--- src/rtl/pingpong_pkg.sv ---
// pingpong_pkg: shared bank types, bank-state constants and width helpers for the ping-pong buffer
package pingpong_pkg;
    typedef logic bank_t;
    localparam logic EMPTY = 1'b0;
    localparam logic FULL  = 1'b1;
    function automatic int addr_w(input int depth);
        return $clog2(depth);
    endfunction
    function automatic int cnt_w(input int depth);
        return $clog2(depth) + 1;
    endfunction
endpackage

--- src/rtl/pp_bank.sv ---
// pp_bank: DEPTH x WIDTH storage bank with one write port and a registered, enabled read port
module pp_bank import pingpong_pkg::*; #(
    parameter int WIDTH = 16,
    parameter int DEPTH = 16,
    localparam int AW = addr_w(DEPTH)
) (
    input  logic             clk,
    input  logic             rst,
    input  logic             we,
    input  logic [AW-1:0]    waddr,
    input  logic [WIDTH-1:0] wdata,
    input  logic             re,
    input  logic [AW-1:0]    raddr,
    output logic [WIDTH-1:0] rdata
);
    logic [WIDTH-1:0] mem [DEPTH];
    always_ff @(posedge clk) begin
        if (we) mem[waddr] <= wdata;
    end
    always_ff @(posedge clk) begin
        if (rst) rdata <= '0;
        else if (re) rdata <= mem[raddr];
    end
endmodule

--- src/rtl/pingpong_buf.sv ---
// pingpong_buf: two-bank ping-pong buffer feeding a 2:1 word mux; producer fills one bank while the consumer drains the other
module pingpong_buf import pingpong_pkg::*; #(
    parameter int WIDTH = 16,
    parameter int DEPTH = 16,
    localparam int AW = addr_w(DEPTH)
) (
    input  logic             clk,
    input  logic             rst,
    input  logic             wr_valid,
    input  logic [WIDTH-1:0] wr_data,
    input  logic             wr_last,
    output logic             wr_ready,
    output logic             rd_avail,
    output logic [AW:0]      rd_count,
    input  logic             rd_en,
    output logic [WIDTH-1:0] bank0_rdata,
    output logic [WIDTH-1:0] bank1_rdata,
    output logic             rd_sel,
    output logic             rd_data_valid,
    output logic             rd_last
);
    bank_t            wr_bank, rd_bank;
    logic [AW-1:0]    wr_addr, rd_addr;
    logic [1:0]       full;
    logic [AW:0]      cnt [2];
    logic [WIDTH-1:0] rdata [2];
    logic             wr_acc, rd_acc, wr_close, rd_end;
    always_comb begin
        wr_ready = full[wr_bank] == EMPTY;
        rd_avail = full[rd_bank] == FULL;
        rd_count = cnt[rd_bank];
        wr_acc   = wr_valid && wr_ready;
        rd_acc   = rd_en && rd_avail;
        wr_close = wr_last || wr_addr == AW'(DEPTH - 1);
        rd_end   = {1'b0, rd_addr} == cnt[rd_bank] - (AW + 1)'(1);
    end
    // a write and a read never target the same bank, so both full-flag updates can land together
    always_ff @(posedge clk) begin
        if (rst) begin
            wr_bank       <= 1'b0;
            rd_bank       <= 1'b0;
            wr_addr       <= '0;
            rd_addr       <= '0;
            full          <= '0;
            cnt[0]        <= '0;
            cnt[1]        <= '0;
            rd_sel        <= 1'b0;
            rd_data_valid <= 1'b0;
            rd_last       <= 1'b0;
        end else begin
            if (wr_acc) begin
                if (wr_close) begin
                    full[wr_bank] <= FULL;
                    cnt[wr_bank]  <= {1'b0, wr_addr} + (AW + 1)'(1);
                    wr_addr       <= '0;
                    wr_bank       <= ~wr_bank;
                end else begin
                    wr_addr <= wr_addr + AW'(1);
                end
            end
            if (rd_acc) begin
                if (rd_end) begin
                    full[rd_bank] <= EMPTY;
                    rd_addr       <= '0;
                    rd_bank       <= ~rd_bank;
                end else begin
                    rd_addr <= rd_addr + AW'(1);
                end
                rd_sel <= rd_bank;
            end
            rd_data_valid <= rd_acc;
            rd_last       <= rd_acc && rd_end;
        end
    end
    for (genvar b = 0; b < 2; b++) begin : g_bank
        pp_bank #(.WIDTH(WIDTH), .DEPTH(DEPTH)) u_bank (
            .clk  (clk),
            .rst  (rst),
            .we   (wr_acc && wr_bank == bank_t'(b)),
            .waddr(wr_addr),
            .wdata(wr_data),
            .re   (rd_acc && rd_bank == bank_t'(b)),
            .raddr(rd_addr),
            .rdata(rdata[b])
        );
    end
    assign bank0_rdata = rdata[0];
    assign bank1_rdata = rdata[1];
endmodule

--- config.mk ---
export PLATFORM = asap7
export DESIGN_NAME = pingpong_buf
export DESIGN_NICKNAME = d
export VERILOG_FILES = /design/src/rtl/pingpong_pkg.sv /design/src/rtl/pp_bank.sv /design/src/rtl/pingpong_buf.sv
export SDC_FILE = /design/constraint.sdc
export NUM_CORES = 1
export LEC_CHECK = 0
export BUFFER_PORTS_ARGS = -buffer_cell BUFx2_ASAP7_75t_R
export CAP_MARGIN = 20
export CORE_MARGIN = 2
export CORE_UTILIZATION = 50
export CORNER = WC
export CTS_BUF_LIST = BUFx8_ASAP7_75t_R
export DETAILED_ROUTE_END_ITERATION = 8
export PLACE_DENSITY_LB_ADDON = 0.3
export SYNTH_ARGS = -nofsm -noshare
export SYNTH_HDL_FRONTEND = slang
export SYNTH_SLANG_ARGS = --single-unit
--- constraint.sdc ---
# times in ps, capacitances in fF
create_clock -name clk -period 450 [get_ports clk]
set_input_delay 67.5 -clock clk [delete_from_list [all_inputs] [get_ports clk]]
set_output_delay 67.5 -clock clk [all_outputs]
set_load 5 [all_outputs]
==> metrics, run 1 <==
Starting DRT DRC Count=689; clock sink total=570; routed vias=26820; final net count=3139; RSZ-0062 raised after global routing=yes; Final HPWL DP=5493 µm; minimum clock period=498.4 ps; Worst Path Arrival=614 ps; MaxCap Viol Count=0; post-synth top area share=0.4261; worst vdd ir=2856 µV; Clock Tree Buf Depth=3; YS warnings=1; M4 Track Usage GR=0.02617; post-DR wirelength/cell=2.542 µm; worst slew pin tran=246.8 ps; syn_nets=3162; Synth area leaders=DFFHQNx1 43%, NOR2x1 9.6%, AO21x1 9.6%; number of global-route vias before repair=23470; Final period util=1.108; M3 WL post-DR=3830 µm; syn avg cell area=0.1242 µm²; Reg area=166.3 µm²; Setup-failing EPs final=37; routability cong.=0.5701; Reg clk slew, reported paths=25 ps; Rows=102; GR peak layer=M2; Layout area overhead=5.476%; Hold WC Path Type=input pin to register; worst-path maximum fanout=37; Clock Latency Late Sink=128 ps; CTS Buf Count=70; CP endpoint kind=register; CP Class=register to register; # DRC=0; Netlist cell types=31; Initial Util=0.5083; Routed WL=8689 µm; Detailed Routing Iterations Pass 1=4; Via density=7.846; cell taking the most area after synthesis=DFFHQNx1; placed cells=3284; relative slew slack=0.2286; M3 Usage GRT=0.1809; fillers=3747; crit path setup slack, layout=-48.41 ps; CTS tree=done; failing checks=negative setup slack; multi-input combinational cell area=182.4 µm²; first-pass GRT wire length=13010 µm; Post-Layout Cell Count=3418; Core Region=767.4 µm²; status=finished, violations left; P_leak=5421 nW; antenna fix cells=0; Routed Antenna Nets=0; most frequent cells in the layout=564 x DFFHQNx1, 426 x NOR2x1, 424 x AO21x1, 368 x NAND2x1, 329 x INVx1; hold_ws=11.77 ps; max-slew violation count=0; largest net degree at the start of global routing=38; f_max=2.006 GHz; root cell of the clock tree=BUFx8; PD cells=6962 nW/µm²; Worst Setup Start Kind=register; fraction of layout cells with a size suffix above 1=0.2454; CP Data Required Time=566 ps; area of the die=1020 µm²; die width=31.93 µm; Layout Skew=9.008 ps; PortBufs=62; Overall Global Routing Usage=0.09835; DR WL M4=1185 µm; GRT Residual Overflow=0; Global Route M2 Usage=0.2562; Chip Height=31.93 µm; commonest non-fill, non-tap cell in the layout=DFFHQNx1; Final Hold Fails=0; final setup TNS=-1187 ps; FF+latch count, synth=570; post-placement setup slack=-36.52 ps; synthesized area=390.0 µm²; Final Core Density=0.5361; # IOs=63; wire length on M2=3515 µm; H-Tree Level Count=3; Post-Synthesis Cells=3141; sequential fraction of the synthesis area=0.4261
==> sequential cells by signal (all words and copies together) (netlist names), named ones only <==
| signal | count |
|---|---|
| rd_last | 1 |
| g_bank.u_bank.rdata | 32 |
| rd_addr | 4 |
| rd_data_valid | 1 |
| rd_sel | 1 |
| cnt | 10 |
| wr_addr | 4 |
| rd_bank | 1 |
| g_bank.u_bank.mem | 512 |
| wr_bank | 1 |
| full | 2 |
==> critical path, cell delays in order (launching register included) <==
cell      delay, ps
DFFHQNx3        140
BUFx10           64
OA211x2          73
OR3x1            47
AND3x2           34
OR3x1            51
OA211x2          56
==> logic make-up (layout without fill, tap and decap cells) <==
group,Yosys count,after routing,share of synthesized area
flip-flops,570,570,0.4261
AO/OA/AOI/OAI,846,846,0.2179
buffers and inverters,628,649,0.1076
XOR/XNOR,7,7,0.002878
AND/OR/NAND/NOR,1090,1090,0.2455
==> area by class of cell <==
class,instances,area share
clock buffers,88,0.03742
clock inverters,28,0.003367
inverters,314,0.03367
multi-input cells,1943,0.4433
flip-flops and latches,570,0.4043
well taps,256,0.01815
repair buffers,219,0.05979
==> cell usage after synthesis <==
library cell,instances
AOI221x1,1
INVx3,1
OR4x1,5
AO33x2,1
NAND3x1,2
AOI21x1,4
OR2x2,3
NOR2x1,428
BUFx12f,5
AND3x1,79
OR3x1,170
AND2x2,22
NAND2x1,370
AO21x1,427
OA211x2,294
XNOR2x2,7
DFFHQNx1,570
BUFx6f,55
OAI21x1,6
AOI22x1,1
AND4x1,10
AO32x1,3
INVx1,313
AO22x1,1
BUFx2,242
BUFx4f,6
AND5x1,1
BUFx3,6
OA21x2,105
AOI211x1,2
AO221x1,1
==> stage by stage <==
stage               area (µm²)  power, mW
floorplan                390.2      1.881
global placement         389.8      1.936
detailed placement       389.8      1.940
CTS                      408.9      2.857
global route             411.4      2.935
finish                   411.4      2.864
==> report_power, final <==
group	internal [mW]	switching (mW)	leakage, nW
Combinational	0.318	0.229	3270
Sequential	1.31	0.0601	1850
Clock	0.526	0.411	304
==> worst paths after layout <==
| check | end | startpoint | depth (start not counted) | slack [ps] |
|---|---|---|---|---|
| max reg2reg | g_bank[0].u_bank.rdata[9]$_SDFFE_PP0P_ | rd_addr[1]$_SDFFE_PP0P_ | 6 | -48 |
| min | rd_data_valid$_SDFF_PP0_ | rd_en | 3 | 12 |
| max | g_bank[0].u_bank.rdata[9]$_SDFFE_PP0P_ | rd_addr[1]$_SDFFE_PP0P_ | 6 | -48 |
| min reg2reg | g_bank[1].u_bank.mem[7][2]$_DFFE_PP_ | g_bank[1].u_bank.mem[7][2]$_DFFE_PP_ | 2 | 98 |
==> per-layer routing <==
metal,up-vias,share of wire
M1,10230,-
M2,14770,0.40
M3,1692,0.44
M4,120,0.14
M5,0,0.018
M6,0,0
M7,-,0
==> timing repair <==
item,4_1_cts,5_1_grt
cloned,1,3
pin swaps,2,7
hold buffers,3,0
hold endpoints to repair,5,0
setup buffers,6,6
gates resized for setup,38,49
endpoints found under the setup margin,42,79
No activity file was read; power rests on OpenSTA's default activity.
==> run 2, diff against run 1 <==
--- a/config.mk
+++ b/config.mk
@@ -13,6 +13,7 @@
 export CTS_BUF_LIST = BUFx8_ASAP7_75t_R
 export DETAILED_ROUTE_END_ITERATION = 8
 export PLACE_DENSITY_LB_ADDON = 0.3
+export SKIP_CTS_REPAIR_TIMING = 1
 export SYNTH_ARGS = -nofsm -noshare
 export SYNTH_HDL_FRONTEND = slang
 export SYNTH_SLANG_ARGS = --single-unit
==> metrics, run 2 (synthesis gave the netlist of run 1 again) <==
P_leak=5363 nW (-1.1%); switching share of total power=0.2445 (about the same); Final period util=1.101 (-0.007073); commonest non-fill, non-tap cell in the layout=DFFHQNx1; routability cong.=0.5701 (unchanged); # DRC=0 (unchanged); final net count=3135 (-0.13%); Overall Global Routing Usage=0.09805 (-0.0003005); worst-path maximum fanout=20 (-46%); total internal power=2.151 mW (-0.37%); antenna fix cells=0 (unchanged); Worst Setup Start Kind=register; Worst Path Arrival=612 ps (-2 ps); post-DR wirelength/cell=2.539 µm (-0.11%); Setup-failing EPs final=37 (unchanged); crit path setup slack, layout=-45.23 ps (+3.183 ps); Clock Latency Late Sink=128 ps (about the same); Hold Path Origin=rd_en; Core Region=767.4 µm² (unchanged); CTS tree=done; CP Class=register to register; failing checks=negative setup slack; Reg clk slew, reported paths=22 ps (-2 ps); Initial Util=0.5083 (unchanged); # IOs=63 (unchanged); root cell of the clock tree=BUFx8; H-Tree Level Count=3 (unchanged); Cell Area, Placed=389.8 µm² (unchanged); max FFs per register=512 (unchanged); first-pass GRT wire length=12970 µm (-0.26%); GRT Residual Overflow=0 (unchanged); CTS Buf Count=70 (unchanged); CP endpoint kind=register; Worst Setup SP=rd_addr[0]$_SDFFE_PP0P_; MaxCap Viol Count=0 (unchanged); Biggest register=g_bank.u_bank.mem; Routed WL=8669 µm (-0.23%); worst vdd ir=2851 µV (-0.17%); Layout Skew=10.05 ps (+1.043 ps); f_max=2.019 GHz (+0.64%); clock sink total=570 (unchanged); Final HPWL DP=5493 µm (unchanged); Routed Antenna Nets=0 (unchanged); Starting DRT DRC Count=677 (-1.7%); net switching power figure=0.6980 mW (-0.27%); Final Hold Fails=0 (unchanged); Comb power frac=0.189 (-0.003); relative slew slack=0.2130 (-0.01556); fraction of layout cells with a size suffix above 1=0.2403 (-0.005072); minimum clock period=495.2 ps (-3.183 ps); Layout area overhead=5.024%; Clock power frac=0.328 (about the same); design area=409.6 µm² (-0.43%); hold_ws=10.18 ps (-1.587 ps); number of global-route vias before repair=23420 (-0.20%); worst slew pin tran=251.8 ps (+4.980 ps); status=finished, violations left; Chip Height=31.93 µm (unchanged); largest net degree at the start of global routing=38 (unchanged); routed vias=26870 (+0.21%); Detailed Routing Iterations Pass 1=4 (unchanged); Rows=102 (unchanged); RSZ-0062 raised after global routing=yes; register share of total power=0.482 (about the same); PortBufs=62 (unchanged); area of the die=1020 µm² (unchanged); PD cells=6968 nW/µm² (about the same); worst r2r src=rd_addr[0]$_SDFFE_PP0P_; Hold WC Path Type=input pin to register; Via density=7.871 (+0.33%); CP Data Required Time=567 ps (about the same); most frequent cells in the layout=565 x DFFHQNx1, 426 x NOR2x1, 424 x AO21x1, 370 x NAND2x1, 329 x INVx1; largest registers=g_bank.u_bank.mem: 512 flops, g_bank.u_bank.rdata: 32 flops, cnt: 10 flops; die width=31.93 µm (unchanged); Clock Tree Buf Depth=3 (unchanged); max-slew violation count=0 (unchanged)
-- run 2: changes by cell type in the layout (fill, tap and decap cells not counted), sizes merged --
cell,delta
BUF,-4
-- run 2: worst paths after layout --
| check | end | slack [ps] | depth (start not counted) |
|---|---|---|---|
| max | g_bank[1].u_bank.rdata[9]$_SDFFE_PP0P_ | -45 | 7 |
| min | rd_data_valid$_SDFF_PP0_ | 10 | 3 |
| max reg2reg | g_bank[1].u_bank.rdata[9]$_SDFFE_PP0P_ | -45 | 7 |
| min reg2reg | g_bank[0].u_bank.mem[13][6]$_DFFE_PP_ | 98 | 2 |
-- run 2: final cells by class --
type / instances / area [µm²]
clock buffer: 88 / 15.40
clock inverter: 28 / 1.385
multi-input combinational: 1943 / 182.1
inverter: 314 / 13.85
sequential: 570 / 166.3
fill: 3753 / 357.7
timing repair buffer: 215 / 23.11
tap: 256 / 7.465
-- run 2: power by group through the flow --
stage / Sequential, mW / Combinational [mW] / Clock, mW
2_1_floorplan: 1.41 / 0.475 / 0
5_1_grt: 1.38 / 0.564 / 0.981
4_1_cts: 1.38 / 0.528 / 0.941
3_3_place_gp: 1.41 / 0.522 / 0
3_5_place_dp: 1.41 / 0.526 / 0
6_report: 1.38 / 0.541 / 0.937
-- run 2: metal layers --
layer,wire length [µm],vias to the layer above,GRT usage
M1,-,10220,-
M2,3480,14730,0.2549
M3,3824,1801,0.1805
M4,1207,119,0.02640
M5,158,0,0.01777
M6,0,0,0
M7,0,-,0
-- run 2: metrics by stage --
stage	worst slack (ps)	total power, mW	util	setup TNS, ps	cells
floorplan	-35.84	1.881	-	-71.75	3141
global placement	-34.02	1.936	0.5079	-734.6	3284
detailed placement	-36.52	1.940	0.5079	-818.0	3284
CTS	-44.69	2.845	0.5298	-1129	3400
global route	-50.45	2.925	0.5338	-1459	3414
finish	-45.23	2.854	0.5338	-1131	3414
-- run 2: worst max-delay path, stage by stage, from the launching register on --
cell	delay (ps)
DFFHQNx3	119
BUFx10	57
BUFx12f	44
OA211x2	50
OR3x1	46
AND3x1	39
OR3x1	54
OA211x2	57
==> run 3, diff against run 2 <==
--- a/config.mk
+++ b/config.mk
@@ -8,7 +8,7 @@
 export BUFFER_PORTS_ARGS = -buffer_cell BUFx2_ASAP7_75t_R
 export CAP_MARGIN = 20
 export CORE_MARGIN = 2
-export CORE_UTILIZATION = 50
+export CORE_UTILIZATION = 40
 export CORNER = WC
 export CTS_BUF_LIST = BUFx8_ASAP7_75t_R
 export DETAILED_ROUTE_END_ITERATION = 8
==> constraint.sdc (replaced) <==
# times in ps, capacitances in fF
create_clock -name clk -period 560 [get_ports clk]
set_input_delay 84 -clock clk [delete_from_list [all_inputs] [get_ports clk]]
set_output_delay 84 -clock clk [all_outputs]
set_load 5 [all_outputs]
==> metrics, run 3 (synthesis gave the netlist of run 1 again) <==
status=finished clean; worst vdd ir=2294 µV (-20%); PD cells=5645 nW/µm² (-19%); Post-Layout Cell Count=3396 (-0.53%); Reg clk slew, reported paths=21 ps (about the same); MaxCap Viol Count=0 (unchanged); Via density=7.517 (-4.5%); Biggest register=g_bank.u_bank.mem; Final Hold Fails=0 (unchanged); Starting DRT DRC Count=562 (-17%); final net count=3079 (-1.8%); multi-input combinational cell area=181.9 µm² (-0.13%); minimum clock period=520.6 ps (+25.41 ps); Final Core Density=0.4152 (-0.1186); Rows=115 (+13%); routability cong.=0.5444 (-4.5%); wire length on M2=3780 µm (+8.6%); CP Class=register to register; GRT Residual Overflow=0 (unchanged); CTS tree=done; first-pass GRT wire length=12610 µm (-2.8%); # IOs=63 (unchanged); fraction of layout cells with a size suffix above 1=0.2223 (-0.01801); Final HPWL DP=5279 µm (-3.9%); highest routed layer=M6; Worst Path Arrival=638 ps (+26 ps); Layout area overhead=2.987%; relative slew slack=0.1995 (-0.01354); CP endpoint kind=register; number of global-route vias before repair=21900 (-6.5%); Layout Skew=9.008 ps (-1.043 ps); worst reg-to-reg setup slack=39 ps (+85 ps); Clock Tree Buf Depth=3 (unchanged); PortBufs=62 (unchanged); max-slew violation count=0 (unchanged); placed cells=3272 (-0.37%); Core Region=967.5 µm² (+26%); CP Data Required Time=678 ps (+111 ps); DR WL M4=725 µm (-40%); Routed Antenna Nets=0 (unchanged); die width=35.23 µm (+10%); Cell Area, Placed=384.9 µm² (-1.2%); Chip Height=35.23 µm (+10%); Worst Setup Start Kind=register; Overall Global Routing Usage=0.08013 (-0.01792); Tot Pwr=2.267 mW (-21%); M3 WL post-DR=3799 µm (-0.65%); max FFs per register=512 (unchanged); root cell of the clock tree=BUFx8; Routed WL=8449 µm (-2.5%); largest net degree at the start of global routing=85 (+120%); H-Tree Level Count=3 (unchanged); area of the die=1241 µm² (+22%); Reg area=166.3 µm² (about the same); Final period util=0.9297 (-0.1708); clock sink total=570 (unchanged); most frequent cells in the layout=566 x DFFHQNx1, 428 x NOR2x1, 427 x AO21x1, 370 x NAND2x1, 340 x INVx1; antenna fix cells=0 (unchanged); routed vias=25530 (-5.0%); Hold WC Path Type=input pin to register; worst slew pin tran=256.2 ps (+4.334 ps); largest registers=g_bank.u_bank.mem: 512 flops, g_bank.u_bank.rdata: 32 flops, cnt: 10 flops; post-DR wirelength/cell=2.488 µm (-2.0%); final setup TNS=0 ps (+1131 ps); Detailed Routing Iterations Pass 1=4 (unchanged); f_max=1.921 GHz (-4.9%); worst-path maximum fanout=55 (+180%); # DRC=0 (unchanged); P_leak=5063 nW (-5.6%); CTS Buf Count=71 (+1.4%); commonest non-fill, non-tap cell in the layout=DFFHQNx1; RSZ-0062 raised after global routing=no; fillers=4877 (+30%); Initial Util=0.4032 (-0.1051); design area=401.7 µm² (-1.9%); Setup-failing EPs final=0 (-100%); Clock Latency Late Sink=130 ps (+2 ps)
==> run 3: changes by cell type in the layout (fill, tap and decap cells not counted), moves of 3 or more <==
cell / before / now
BUFx2: 105 / 95
INVx1: 329 / 340
BUFx4f: 4 / 0
BUFx6f: 63 / 29
AO21x1: 424 / 427
BUFx3: 23 / 19
BUFx8: 88 / 85
BUFx10: 5 / 0
BUFx5: 8 / 15
BUFx12f: 7 / 0
AO21x2: 3 / 0
==> run 3: critical path: stages, from the launching register on <==
cell	delay [ps]
DFFHQNx3	124
BUFx6f	49
BUFx6f	51
OA211x2	78
OR3x1	45
AND3x1	29
OR3x1	45
OA211x2	53
==> run 3: power breakdown <==
group	total (mW)	internal, mW	switching (mW)
logic	0.415	0.235	0.177
clock network	0.747	0.411	0.336
registers	1.11	1.06	0.0469
total	2.27	1.70	0.559
==> run 3: metal layers <==
| metal | up-vias | track usage |
|---|---|---|
| M2 | 14160 | 0.2078 |
| M3 | 1126 | 0.1503 |
| M6 | 0 | 0 |
| M4 | 121 | 0.01815 |
| M7 | - | 0 |
| M1 | 10120 | - |
| M5 | 2 | 0.01495 |
==> run 3: through the flow <==
stage	setup WS (ps)	hold slack, ps
2_1_floorplan	68.84	90.71
6_report	39.36	24.43
5_1_grt	32.47	12.08
3_5_place_dp	61.98	96.94
3_3_place_gp	64.12	97.22
4_1_cts	53.92	-10.46
==> run 3: layout make-up <==
type	instances	area share
tap	288	0.02091
clock inverter	38	0.004537
multi-input combinational	1943	0.4528
sequential	570	0.4140
clock buffer	85	0.03702
inverter	314	0.03448
timing repair buffer	158	0.03626
==> run 3: worst paths after layout <==
path / from / endpoint / cells after the start
hold reg to reg: g_bank[1].u_bank.mem[7][8]$_DFFE_PP_ / g_bank[1].u_bank.mem[7][8]$_DFFE_PP_ / 2
hold / removal: wr_data[12] / g_bank[0].u_bank.mem[7][12]$_DFFE_PP_ / 2
setup reg to reg: rd_addr[0]$_SDFFE_PP0P_ / g_bank[0].u_bank.rdata[15]$_SDFFE_PP0P_ / 7
setup / recovery: rd_addr[0]$_SDFFE_PP0P_ / g_bank[0].u_bank.rdata[15]$_SDFFE_PP0P_ / 7
